<file path="config.mk">
export PLATFORM = asap7
export DESIGN_NAME = ppu_op_scheduler
export DESIGN_NICKNAME = d
export VERILOG_FILES = /design/src/rtl/ppu_op_scheduler.sv
export SDC_FILE = /design/constraint.sdc
export NUM_CORES = 1
export LEC_CHECK = 0
export BUFFER_PORTS_ARGS = -buffer_cell BUFx3_ASAP7_75t_R
export CELL_PAD_IN_SITES_DETAIL_PLACEMENT = 1
export CELL_PAD_IN_SITES_GLOBAL_PLACEMENT = 1
export CORE_UTILIZATION = 36
export CORNER = BC
export CTS_CLUSTER_DIAMETER = 10
export CTS_CLUSTER_SIZE = 12
export DETAILED_ROUTE_END_ITERATION = 7
export HOLD_SLACK_MARGIN = 6.0
export PLACE_DENSITY = 0.83
export SKIP_LAST_GASP = 1
export SLEW_MARGIN = 20
export SYNTH_ARGS = -nofsm -noshare
export SYNTH_HDL_FRONTEND = slang
export SYNTH_SLANG_ARGS = --single-unit
</file>
<file path="constraint.sdc">
# times in ps, capacitances in fF
create_clock -name clk -period 305 [get_ports clk]
set_input_delay 61 -clock clk [delete_from_list [all_inputs] [get_ports clk]]
set_output_delay 61 -clock clk [all_outputs]
set_load 3 [all_outputs]
</file>
<file path="src/rtl/ppu_op_scheduler.sv">
// Single-issue sequencer in front of the posit arithmetic core: resolves
// zero/NaR operands locally, otherwise dispatches to the core under a watchdog.
module ppu_op_scheduler #(
    parameter int N       = 16,
    parameter int OP_BITS = 2,
    parameter int TIMEOUT = 64,
    parameter int CNT_W   = 7
) (
    input  logic               clk,
    input  logic               rst_n,
    input  logic               in_valid,
    output logic               in_ready,
    input  logic [OP_BITS-1:0] in_op,
    input  logic [N-1:0]       in_p1,
    input  logic [N-1:0]       in_p2,
    output logic               core_start,
    output logic [OP_BITS-1:0] core_op,
    output logic [N-1:0]       core_p1,
    output logic [N-1:0]       core_p2,
    output logic               core_abort,
    input  logic               core_done,
    input  logic [N-1:0]       core_result,
    output logic               out_valid,
    input  logic               out_ready,
    output logic [N-1:0]       out_result,
    output logic               out_special,
    output logic               out_err
);

    localparam logic [OP_BITS-1:0] OP_ADD = OP_BITS'(0);
    localparam logic [OP_BITS-1:0] OP_SUB = OP_BITS'(1);
    localparam logic [OP_BITS-1:0] OP_MUL = OP_BITS'(2);
    localparam logic [OP_BITS-1:0] OP_DIV = OP_BITS'(3);
    localparam logic [N-1:0]       NAR    = {1'b1, {(N-1){1'b0}}};
    localparam logic [CNT_W-1:0]   LAST   = CNT_W'(TIMEOUT - 1);

    typedef enum logic [1:0] {IDLE, ISSUE, WAIT, RESP} state_t;

    state_t         state;
    state_t         state_next;
    logic [CNT_W-1:0] counter;
    logic           accept;
    logic           expired;
    logic           fp_hit;
    logic [N-1:0]   fp_result;
    logic           p1_zero, p2_zero, p1_nar, p2_nar;

    assign p1_zero = (in_p1 == '0);
    assign p2_zero = (in_p2 == '0);
    assign p1_nar  = (in_p1 == NAR);
    assign p2_nar  = (in_p2 == NAR);
    assign accept  = in_valid && (state == IDLE);
    assign expired = (counter == LAST);

    // Fast-path rules, checked in priority order for each opcode.
    always_comb begin
        fp_hit    = 1'b0;
        fp_result = '0;
        case (in_op)
            OP_ADD: begin
                if (p1_nar || p2_nar) begin
                    fp_hit = 1'b1; fp_result = NAR;
                end else if (p1_zero) begin
                    fp_hit = 1'b1; fp_result = in_p2;
                end else if (p2_zero) begin
                    fp_hit = 1'b1; fp_result = in_p1;
                end
            end
            OP_SUB: begin
                if (p1_nar || p2_nar) begin
                    fp_hit = 1'b1; fp_result = NAR;
                end else if (p1_zero && p2_zero) begin
                    fp_hit = 1'b1; fp_result = '0;
                end else if (p1_zero) begin
                    fp_hit = 1'b1; fp_result = (~in_p2) + N'(1);
                end else if (p2_zero) begin
                    fp_hit = 1'b1; fp_result = in_p1;
                end
            end
            OP_MUL: begin
                if (p1_nar || p2_nar) begin
                    fp_hit = 1'b1; fp_result = NAR;
                end else if (p1_zero || p2_zero) begin
                    fp_hit = 1'b1; fp_result = '0;
                end
            end
            OP_DIV: begin
                if (p1_nar || p2_nar || p2_zero) begin
                    fp_hit = 1'b1; fp_result = NAR;
                end else if (p1_zero) begin
                    fp_hit = 1'b1; fp_result = '0;
                end
            end
            default: begin
                fp_hit    = 1'b0;
                fp_result = '0;
            end
        endcase
    end

    always_ff @(posedge clk or negedge rst_n) begin
        if (!rst_n) state <= IDLE;
        else        state <= state_next;
    end

    always_comb begin
        state_next = state;
        case (state)
            IDLE:  if (accept) state_next = fp_hit ? RESP : ISSUE;
            ISSUE: state_next = WAIT;
            WAIT:  if (core_done || expired) state_next = RESP;
            RESP:  if (out_ready) state_next = IDLE;
            default: state_next = IDLE;
        endcase
    end

    // A done arriving on the expiry cycle wins, so abort is gated by it.
    always_comb begin
        in_ready   = (state == IDLE);
        out_valid  = (state == RESP);
        core_start = (state == ISSUE);
        core_abort = (state == WAIT) && expired && !core_done;
    end

    always_ff @(posedge clk or negedge rst_n) begin
        if (!rst_n) begin
            core_op     <= '0;
            core_p1     <= '0;
            core_p2     <= '0;
            out_result  <= '0;
            out_special <= 1'b0;
            out_err     <= 1'b0;
            counter     <= '0;
        end else begin
            case (state)
                IDLE: begin
                    if (accept && fp_hit) begin
                        out_result  <= fp_result;
                        out_special <= 1'b1;
                        out_err     <= 1'b0;
                    end else if (accept) begin
                        core_op <= in_op;
                        core_p1 <= in_p1;
                        core_p2 <= in_p2;
                    end
                end
                ISSUE: counter <= '0;
                WAIT: begin
                    counter <= counter + CNT_W'(1);
                    if (core_done) begin
                        out_result  <= core_result;
                        out_special <= 1'b0;
                        out_err     <= 1'b0;
                    end else if (expired) begin
                        out_result  <= NAR;
                        out_special <= 1'b0;
                        out_err     <= 1'b1;
                    end
                end
                default: ;
            endcase
        end
    end

endmodule

</file>
Yosys cells after proc, flatten, opt, wreduce, memory -nomap -nowiden
Index checks and enable logic that the tools add are counted.
{"block": "op_classes", "n_reduce_logical": 19, "bitwise": 2, "muxes": 37, "n_eq_ne": 14, "n_addsub": 2}
{"operator": "$mux 16", "count": 11}
{"operator": "$pmux 16 s4", "count": 1}
{"operator": "$eq 16x16->1 const B", "count": 2}
{"operator": "$logic_not 16->1", "count": 2}
{"operator": "$pmux 16 s2", "count": 1}
{"operator": "$add 16x1->16 const B", "count": 1}
{"operator": "$not 16->16", "count": 1}
{"operator": "$mux 1", "count": 15}
{"operator": "$pmux 7 s2", "count": 1}
{"operator": "$reduce_and 3->1", "count": 3}
{"operator": "$eq 2x2->1 const B", "count": 4}
{"operator": "$mux 2", "count": 4}
{"operator": "$pmux 2 s4", "count": 1}
{"operator": "$add 7x1->7 const B", "count": 1}
{"operator": "$eq 7x6->1 const B", "count": 1}
{"operator": "$ne 2x1->1 const B", "count": 3}
{"operator": "$logic_and 1x1->1", "count": 5}
{"operator": "$eq 2x1->1 const B", "count": 2}
{"operator": "$logic_not 2->1", "count": 2}
{"operator": "$logic_or 1x1->1", "count": 4}
{"operator": "$pmux 1 s2", "count": 2}
{"operator": "$pmux 1 s4", "count": 1}
{"operator": "$reduce_bool 2->1", "count": 2}
{"operator": "$ne 3x3->1 const B", "count": 1}
{"operator": "other kinds (3)", "count": 3}
{"block": "word_totals", "regBits": 61, "inputBits": 55, "out_inout_bits": 56}

Depth between registers and ports, before layout
Gate-level depths: netlist of run 1.
{"block": "logic_depth", "depth_word": 9, "mapped_depth": 10, "mapped_depth_nobuf": 6}

Worst setup path after synthesis of run 1
Ideal clock, no wire load.
{"block": "synth_path", "path_kind": "input port to flip-flop", "start": "in in_p2[0]", "end": "reg core_op[0]", "arrival_ps": 253.4, "path_stages": 10, "setup_ps": 14.6, "setup_slack_ps": 37.0, "n_path_buf": 4, "cell_sequence": "BUFx6f > OR4x1 > BUFx6f > OR4x2 > OR3x2 > AND3x1 > BUFx6f > BUFx3 > NOR2x1 > AO21x2"}
{"block": "synth_via", "elab_chain_len": 9, "word_cells_on_any_way": 18, "classes_between": "eq/ne (1); mux (9); bitwise (1); reduce/logical (7)"}
{"item": "start: declaration", "line_no": "15", "rtl": "input logic [N-1:0] in_p2,"}
{"item": "$logic_not 16->1", "line_no": "49", "rtl": "assign p2_zero = (in_p2 == '0);"}
{"item": "$mux 1", "line_no": "65, 76"}
{"item": "$mux 1", "line_no": "63", "rtl": "end else if (p1_zero) begin"}
{"item": "$mux 1", "line_no": "72", "rtl": "end else if (p1_zero && p2_zero) begin"}
{"item": "$mux 1", "line_no": "70", "rtl": "if (p1_nar || p2_nar) begin"}
{"item": "$pmux 1 s4 *", "line_no": "59", "rtl": "case (in_op)"}
{"item": "$logic_and 1x1->1 *", "line_no": "137", "rtl": "if (accept && fp_hit) begin"}
{"item": "$not 1->1 (no source line) *"}
{"item": "$reduce_and 3->1 (no source line) *"}
{"item": "end signal: assignment", "line_no": "142", "rtl": "core_op <= in_op;"}
{"item": "end: declaration", "line_no": "17", "rtl": "output logic [OP_BITS-1:0] core_op,"}
Every way passes the cells marked *; elsewhere a longest branch is shown, timed or not.
A chain may end at the register's enable or synchronous reset.

Worst setup path in the final report of run 1
{"block": "layout_path", "start": "reg counter[2]", "end": "out core_abort"}
{"block": "layout_via", "elab_chain_len": 3}
{"item": "start: declaration", "line_no": "41", "rtl": "logic [CNT_W-1:0] counter;"}
{"item": "start signal: assignment", "line_no": "149", "rtl": "counter <= counter + CNT_W'(1);"}
{"item": "$eq 7x6->1", "line_no": "53", "rtl": "assign expired = (counter == LAST);"}
{"item": "$logic_and 1x1->1 (2 in series)", "line_no": "122", "rtl": "core_abort = (state == WAIT) && expired && !core_done;"}
{"item": "end: declaration", "line_no": "20", "rtl": "output logic core_abort,"}
Every way passes these cells.

==> impl_metrics.toml, run 1 <==
[setup_path]
worst-setup-path-type = "reg -> out"
crit_family = "simple AND/OR/NAND/NOR gates"
slowest_stage = "DFFASRHQNx1"
critPathBufInv = 2
critPathCaptureType = "output port"
path_cells = "OR3x1 > OR5x1 > OR3x1 > INVx1 > BUFx3"
crit_arrival_ps = 222
cp_max_fo = 6
max_stage_delay_ps = 57
cpMostUsedCell = "OR3x1"
required_ps = 244
start_kind = "flop"

[global_route]
grt_usage = 0.0870
grt_pass1_wl_um = 2160
grt_pass1_vias = 4177
grt_max_degree = 62
grt_overflow = 0

[logic_synthesis]
syn-instance-count = 397
synth_area_um2 = 53.3
synth_ff_type = "DFFASRHQNx1"
async_reset_ff_frac = 1.00
ys_seq_area_frac = 0.434
ys_seq_elements = 61
yosys_warnings = 1
synthDistinctLibCells = 41
avgSynthCellArea_um2 = 0.134

[route]
drt_wl_total_um = 1410
vias_per_cell = 6.63
routedWlPerCell_um = 2.15
first_iter_violations = 121
route.detailed.drc = 0
drt_pass1_iterations = 4
via_count = 4345
ant_nets = 0

[place]
pre_cts_ws_ps = 9.82
place_congestion = 0.586
io_buffers = 110
place_hpwl_um = 1120

[pwr]
fin_total_pwr_mw = 1.81
power_density_nw_per_um2 = 26500
vdd_ir_drop_max_mv = 5.36
p_seq_frac = 0.334
p_int_mw = 1.14
p_sw_frac = 0.370
pwr-share-comb = 0.511
power.switching_mw = 0.669
p_clk_frac = 0.156
leakagePower_nw = 33.8

[cts]
cts_max_level = 3
root_buffer = "BUFx4"
insertion_delay_ps = 47
clk_pin_slew_ps = 16
postCtsSetupBuffers = 0
postCtsHoldBufs = 0
post_cts_resized = 0
clockBufferDepth = 2
cts_tree = "done"
cts_buffers = 9
clkSinkCount = 61

[layout]
final.fill_count = 1005
syn2layout_area_growth_pct = 28.3
antenna-diode-count = 0
drive_gt1_frac = 0.374
finalNetCount = 617

[timing]
finClkSkew_ps = 2.97
tns_ps = 0
tightest_slew_ps = 165
setup_violations = 0
period_needed_ps = 283
rsz0062_at_grt = "no"
hold_viol_final = 0
fmax_mhz = 3540
layout_setup_ws_ps = 22.5
fin_crit_sh = 0.926
relSlewSlack = 0.486
slew_viol_final = 0

[min_path]
hold_path_class = "in -> reg"

[job]
max_cap_viol_count = 0

[floorplan]
die_area_um2 = 201
initial_core_util = 0.371
ios = 111
die_w_um = 14.2
chipHeight_um = 14.2
core_area_um2 = 144
rows = 44

[outcome]
status = "finished clean"
power groups by stage:
stage	clock network (mW)	registers [mW]	logic, mW
6_report	0.282	0.604	0.924
3_3_place_gp	0	0.608	0.916
3_5_place_dp	0	0.610	0.927
4_1_cts	0.284	0.604	0.929
5_1_grt	0.295	0.612	0.963
2_1_floorplan	0	0.583	0.682
cell usage in the layout, fill, tap and decap left out, types with 6 or more instances in the layout:
| cell | instances |
|---|---|
| AND2x2 | 7 |
| AND3x1 | 11 |
| AO21x1 | 37 |
| AO21x2 | 25 |
| AO221x1 | 8 |
| AO32x1 | 7 |
| BUFx3 | 114 |
| BUFx4 | 9 |
| DFFASRHQNx1 | 61 |
| INVx1 | 77 |
| NAND2x1 | 11 |
| NOR2x1 | 44 |
| OA211x2 | 9 |
| OA21x2 | 11 |
| OA22x2 | 6 |
| OR2x2 | 7 |
| OR3x1 | 6 |
| OR4x1 | 8 |
| TIEHIx1 | 61 |
flip-flops by register name (all words and copies together), names as in the netlist:
register and cells:
core_op 2, core_p1 16, core_p2 16, counter 7, out_err 1, out_result 16, out_special 1, state 2
layer usage:
layer	wire (um)	vias to the layer above	track usage
M7	0	-	0
M6	0	0	0
M5	72	0	0.0301
M4	152	72	0.0312
M3	664	287	0.174
M2	519	2377	0.189
M1	-	1609	-
stage by stage:
stage / cell area (um^2) / std cells / util / hold WS [ps]
after floorplan: 55.9 / 457 / - / 37.1
after global placement: 66.3 / 639 / 0.461 / 38.5
after detailed placement: 66.3 / 639 / 0.461 / 38.7
after CTS: 68.4 / 655 / 0.476 / 17.8
after global routing: 68.4 / 655 / 0.476 / 16.0
final: 68.4 / 655 / 0.476 / 18.6
cells by family after synthesis:
family | after synthesis | synth area share
compound gates | 119 | 0.245
other cells | 1 | 0.000821
buf+inv | 98 | 0.107
xor+xnor | 3 | 0.00903
flops | 61 | 0.434
simple gates | 115 | 0.204
cell type report:
| type | instances | area, um^2 | share of cell area |
|---|---|---|---|
| clock inverter | 1 | 0.0875 | 0.00128 |
| tap | 88 | 2.57 | 0.0375 |
| timing repair buffer | 115 | 10.1 | 0.148 |
| clock buffer | 15 | 2.00 | 0.0292 |
| tie | 61 | 2.67 | 0.0390 |
| inverter | 77 | 3.37 | 0.0493 |
| sequential | 61 | 23.1 | 0.338 |
| multi-input combinational | 237 | 24.4 | 0.357 |
synthesized netlist by cell type, types with 2 or more instances:
| library cell | n | share of area |
|---|---|---|
| AND2x2 | 7 | 0.011 |
| AO221x2 | 2 | 0.0060 |
| OR4x2 | 4 | 0.0088 |
| OA211x2 | 9 | 0.020 |
| AO32x1 | 7 | 0.015 |
| AO21x2 | 25 | 0.048 |
| BUFx6f | 7 | 0.019 |
| OR2x2 | 7 | 0.011 |
| XOR2x2 | 2 | 0.0060 |
| NAND2x1 | 11 | 0.018 |
| NOR2x1 | 44 | 0.072 |
| AOI22x1 | 2 | 0.0055 |
| BUFx3 | 4 | 0.0066 |
| OA22x2 | 6 | 0.016 |
| AO221x1 | 8 | 0.022 |
| AND4x1 | 4 | 0.0077 |
| OR3x2 | 2 | 0.0038 |
| AND3x1 | 12 | 0.020 |
| INVx1 | 77 | 0.063 |
| NOR3x1 | 2 | 0.0060 |
| AO21x1 | 37 | 0.061 |
| NAND3x1 | 2 | 0.0060 |
| OA21x2 | 11 | 0.021 |
| OR4x1 | 8 | 0.015 |
| AOI21x1 | 4 | 0.0088 |
| AO22x1 | 4 | 0.0098 |
| OR5x1 | 3 | 0.0066 |
| BUFx2 | 8 | 0.011 |
| OR3x1 | 6 | 0.0098 |
| DFFASRHQNx1 | 61 | 0.43 |
worst reg2reg max path: stages (launching register included):
cell and delay, ps:
DFFASRHQNx1 57, OR3x1 32, OR5x1 37, AO221x2 30, AO21x2 31, INVx1 37
OA22x2 27
worst paths after layout:
| check | end | start | slack, ps | cells after the start |
|---|---|---|---|---|
| min reg2reg | out_result[1] | out_result[1] | 40 | 1 |
| max in group asynchronous | state[1] | rst_n | 231 | 1 |
| max reg2reg | out_result[13] | counter[2] | 39 | 6 |
| min | state[1] | out_ready | 19 | 2 |
| min in group asynchronous | core_p2[2] | rst_n | 32 | 1 |
| max | core_abort | counter[2] | 22 | 5 |
No activity file was read; power rests on OpenSTA's default activity.
==> inputs of run 2 (changes only) <==
--- a/config.mk
+++ b/config.mk
@@ -5,7 +5,7 @@
 export SDC_FILE = /design/constraint.sdc
 export NUM_CORES = 1
 export LEC_CHECK = 0
-export BUFFER_PORTS_ARGS = -buffer_cell BUFx3_ASAP7_75t_R
+export BUFFER_PORTS_ARGS = -buffer_cell BUFx4_ASAP7_75t_R
 export CELL_PAD_IN_SITES_DETAIL_PLACEMENT = 1
 export CELL_PAD_IN_SITES_GLOBAL_PLACEMENT = 1
 export CORE_UTILIZATION = 36
@@ -16,7 +16,7 @@
 export HOLD_SLACK_MARGIN = 6.0
 export PLACE_DENSITY = 0.83
 export SKIP_LAST_GASP = 1
-export SLEW_MARGIN = 20
+export SLEW_MARGIN = 10
 export SYNTH_ARGS = -nofsm -noshare
 export SYNTH_HDL_FRONTEND = slang
 export SYNTH_SLANG_ARGS = --single-unit
==> run 2 against run 1 <==
- worst hold slack improved by 5.5 ps
- utilization up 1.1 points
- highest routed layer unchanged
- routed wire length shrank 1.3%
- register-to-register slack about the same
- critical path type unchanged
- critical endpoint unchanged
- largest cell class unchanged
- via count decreased by 0.53%
- die area unchanged
==> impl_metrics.toml, run 2 (synthesized netlist as in run 1, its figures left out) <==
[layout]
layout_commonest_cell = "BUFx4"
syn2layout_area_growth_pct = 31.2
antenna-diode-count = 0
layout_common_cells = "BUFx4 (119), INVx1 (77), DFFASRHQNx1 (61), TIEHIx1 (61), NOR2x1 (44)"
drive_gt1_frac = 0.375
regArea_um2 = 23.1
multi_input_area_um2 = 24.4
final.fill_count = 976
top_regs = "core_p1 (16), core_p2 (16), out_result (16)"
finalNetCount = 618

[setup_path]
crit_arrival_ps = 223
cpMostUsedCell = "OR3x1"
worst-setup-path-type = "reg -> out"
crit_family = "simple AND/OR/NAND/NOR gates"
critPathCaptureType = "output port"
rrSetupSlack_ps = 39
start_kind = "flop"
slowest_stage = "DFFASRHQNx1"
max_stage_delay_ps = 56
cp_max_fo = 6
path_cells = "OR3x1 > OR5x1 > OR3x1 > INVx1 > BUFx4"
critPathBufInv = 2
required_ps = 244

[route]
first_iter_violations = 99
drt_wl_total_um = 1390
vias_per_cell = 6.59
routedWlPerCell_um = 2.12
via_count = 4322
route.detailed.drc = 0
drt_pass1_iterations = 4
ant_nets = 0

[timing]
rsz0062_at_grt = "no"
tns_ps = 0
setup_violations = 0
slew_viol_final = 0
timing.hold.ws_ps = 24.2
period_needed_ps = 284
finClkSkew_ps = 2.83
relSlewSlack = 0.469
fin_crit_sh = 0.930
tightest_slew_ps = 170
fmax_mhz = 3530
hold_viol_final = 0

[global_route]
grt_pass1_wl_um = 2140
grt_usage = 0.0862
grt_max_degree = 62
grt_overflow = 0
grt_pass1_vias = 4226

[min_path]
hold_path_class = "in -> reg"

[cts]
cts_max_level = 3
cts_buffers = 9
postCtsSetupBuffers = 0
postCtsHoldBufs = 0
clkSinkCount = 61
post_cts_resized = 0
insertion_delay_ps = 46
root_buffer = "BUFx4"
clockBufferDepth = 2
cts_tree = "done"
clk_pin_slew_ps = 15

[place]
place_congestion = 0.585
place_hpwl_um = 1110
io_buffers = 110

[floorplan]
die_w_um = 14.2
chipHeight_um = 14.2
rows = 44
ios = 111
initial_core_util = 0.371
die_area_um2 = 201
core_area_um2 = 144

[job]
max_cap_viol_count = 0

[pwr]
power_density_nw_per_um2 = 26000
vdd_ir_drop_max_mv = 4.87
leakagePower_nw = 34.7

[outcome]
status = "finished clean"
run 2: changes by cell type in the layout (fill, tap and decap cells not counted), sizes merged:
cell / before / now
INV: 78 / 79
run 2: final cells by class:
type | count | share of cell area
multi-input cells | 237 | 0.350
flip-flops and latches | 61 | 0.331
repair buffers | 116 | 0.170
inverters | 77 | 0.0482
tie cells | 61 | 0.0382
well taps | 88 | 0.0367
clock buffers | 14 | 0.0244
clock inverters | 2 | 0.00229
run 2: worst paths after layout:
check | start | end | cells past startpoint
setup reg to reg | counter[2] | out_result[9] | 6
setup / recovery | counter[2] | core_abort | 5
max in group asynchronous | rst_n | counter[2] | 1
hold / removal | out_ready | state[1] | 2
hold reg to reg | out_result[1] | out_result[1] | 1
min in group asynchronous | rst_n | core_p1[2] | 1
run 2: worst reg2reg max path: cells and delay by family (launching register included):
family	cells	stage delay, ps
simple gates	2	70
buf+inv	1	39
compound gates	3	89
flops	1	56
run 2: through the flow:
step	worst slack, ps	utilization	cell area [um^2]	cells	total power [mW]
after CTS	19.2	0.486	69.9	656	1.83
after floorplan	37.0	-	55.9	457	1.27
final	21.5	0.486	69.9	656	1.82
after global placement	12.2	0.473	68.0	640	1.56
after global routing	11.6	0.486	69.9	656	1.88
after detailed placement	11.1	0.473	68.0	640	1.57
run 2: report_power, final:
group          leakage [nW]  switching, mW  internal [mW]
logic                  26.3          0.443          0.517
clock network          1.49          0.112          0.141
registers              6.97          0.108          0.495
total                  34.7          0.663           1.15
run 2: routing by layer:
layer	wire length, um	GRT usage
M2	509	0.194
M4	153	0.0266
M5	75	0.0334
M6	0	0
M7	0	0
M3	652	0.168
==> inputs of run 3 (changes only) <==
==> constraint.sdc (replaced) <==
# times in ps, capacitances in fF
create_clock -name clk -period 300 [get_ports clk]
set_input_delay 60 -clock clk [delete_from_list [all_inputs] [get_ports clk]]
set_output_delay 60 -clock clk [all_outputs]
set_load 3 [all_outputs]
==> run 3 against run 2 <==
- final cell count increased by 0.15%
- clock power decreased by 7%
- register-to-register slack got worse by 5 ps
- setup slack got worse by 8.0 ps
- die area unchanged
- worst hold slack got worse by 2.6 ps
- first-iteration DRC count increased by 45%
- non-clock buffer count increased by 1
- final area decreased by 0.15%
- critical path type unchanged
==> impl_metrics.toml, run 3 (synthesized netlist as in run 1, its figures left out) <==
[route]
via_count = 4347
first_iter_violations = 144
routedWlPerCell_um = 2.12
drt_wl_total_um = 1400
ant_nets = 0
drt_pass1_iterations = 6
route.detailed.drc = 0
vias_per_cell = 6.62

[job]
max_cap_viol_count = 0

[pwr]
power_density_nw_per_um2 = 26100
leakagePower_nw = 34.6
vdd_ir_drop_max_mv = 4.14

[timing]
slew_viol_final = 0
period_needed_ps = 286
relSlewSlack = 0.495
fin_crit_sh = 0.955
rsz0062_at_grt = "no"
tns_ps = 0
setup_violations = 0
tightest_slew_ps = 162
finClkSkew_ps = 2.82
fmax_mhz = 3490
hold_viol_final = 0

[cts]
clkSinkCount = 61
root_buffer = "BUFx4"
cts_max_level = 3
cts_tree = "done"
postCtsHoldBufs = 0
postCtsSetupBuffers = 0
clockBufferDepth = 2
cts_buffers = 9
post_cts_resized = 0
clk_pin_slew_ps = 17
insertion_delay_ps = 47

[global_route]
grt_pass1_vias = 4278
grt_pass1_wl_um = 2180
grt_max_degree = 62
grt_overflow = 0
grt_usage = 0.0877

[setup_path]
start_kind = "flop"
ff2ff_path_depth = 6
rr_startpoint = "counter[2]"
rrSetupSlack_ps = 34
crit_arrival_ps = 226
cp_max_fo = 6
reg2reg_to = "out_result[2]"
required_ps = 240
critPathCaptureType = "output port"
worst-setup-path-type = "reg -> out"

[place]
place_hpwl_um = 1120
placedCellCount = 641
io_buffers = 110
place_congestion = 0.585

[floorplan]
ios = 111
rows = 44
chipHeight_um = 14.2
core_area_um2 = 144
initial_core_util = 0.371
die_area_um2 = 201
die_w_um = 14.2

[layout]
drive_gt1_frac = 0.376
syn2layout_area_growth_pct = 31.0
layout_common_cells = "BUFx4 (119), INVx1 (77), DFFASRHQNx1 (61), TIEHIx1 (61), NOR2x1 (44)"
final_cells = 657
finalNetCount = 619
antenna-diode-count = 0
top_regs = "core_p1 (16), core_p2 (16), out_result (16)"
layout_commonest_cell = "BUFx4"

[outcome]
status = "finished clean"

[min_path]
hold_path_class = "in -> async"
## run 3: cell count changes in the layout (fill, tap and decap cells not counted)
cell / previous run / this run
BUFx3: 4 / 5
INVx3: 1 / 2
INVx5: 0 / 2
INVx4: 1 / 2
BUFx12: 2 / 1
BUFx8: 1 / 0
BUFx2: 2 / 0
## run 3: final cells by class
class                           count  area (um^2)
Clock buffer                       10         1.15
Clock inverter                      6        0.525
Fill cell                         988         73.9
Inverter                           77         3.37
Multi-Input combinational cell    237         24.4
Sequential cell                    61         23.1
Tap cell                           88         2.57
Tie cell                           61         2.67
Timing Repair Buffer              117         12.0
## run 3: worst max-delay path, cell delays in order, from the launching register on
cell and delay [ps]:
DFFASRHQNx1 57, OR3x1 32, OR5x1 37, OR3x1 22
INVx1 9, BUFx4 20
## run 3: per-stage QoR
stage	total power, mW	worst slack [ps]	util	hold WS (ps)	instance area, um^2
2_1_floorplan	1.29	33.0	-	37.1	55.9
3_3_place_gp	1.59	10.9	0.474	38.6	68.1
3_5_place_dp	1.60	7.53	0.474	39.5	68.1
4_1_cts	1.84	12.1	0.486	21.0	69.8
5_1_grt	1.89	2.86	0.486	20.6	69.8
6_report	1.82	13.5	0.486	21.6	69.8
## run 3: report_power, final
group	total (mW)	internal [mW]	switching, mW
Clock	0.235	0.107	0.128
Sequential	0.612	0.503	0.109
Combinational	0.978	0.527	0.451
## run 3: worst max-delay path by stage
stage | start | endpoint
floorplan | in_p2[0] | core_op[0]
global placement | in_p2[4] | out_result[2]
detailed placement | in_p2[4] | out_result[2]
CTS | counter[2] | core_abort
global route | counter[2] | core_abort
finish | counter[2] | core_abort
## run 3: routing by layer
metal	GRT usage	routed length [um]
M4	0.0304	171
M7	0	0
M5	0.0385	79
M3	0.172	663
M2	0.189	480
M6	0	0
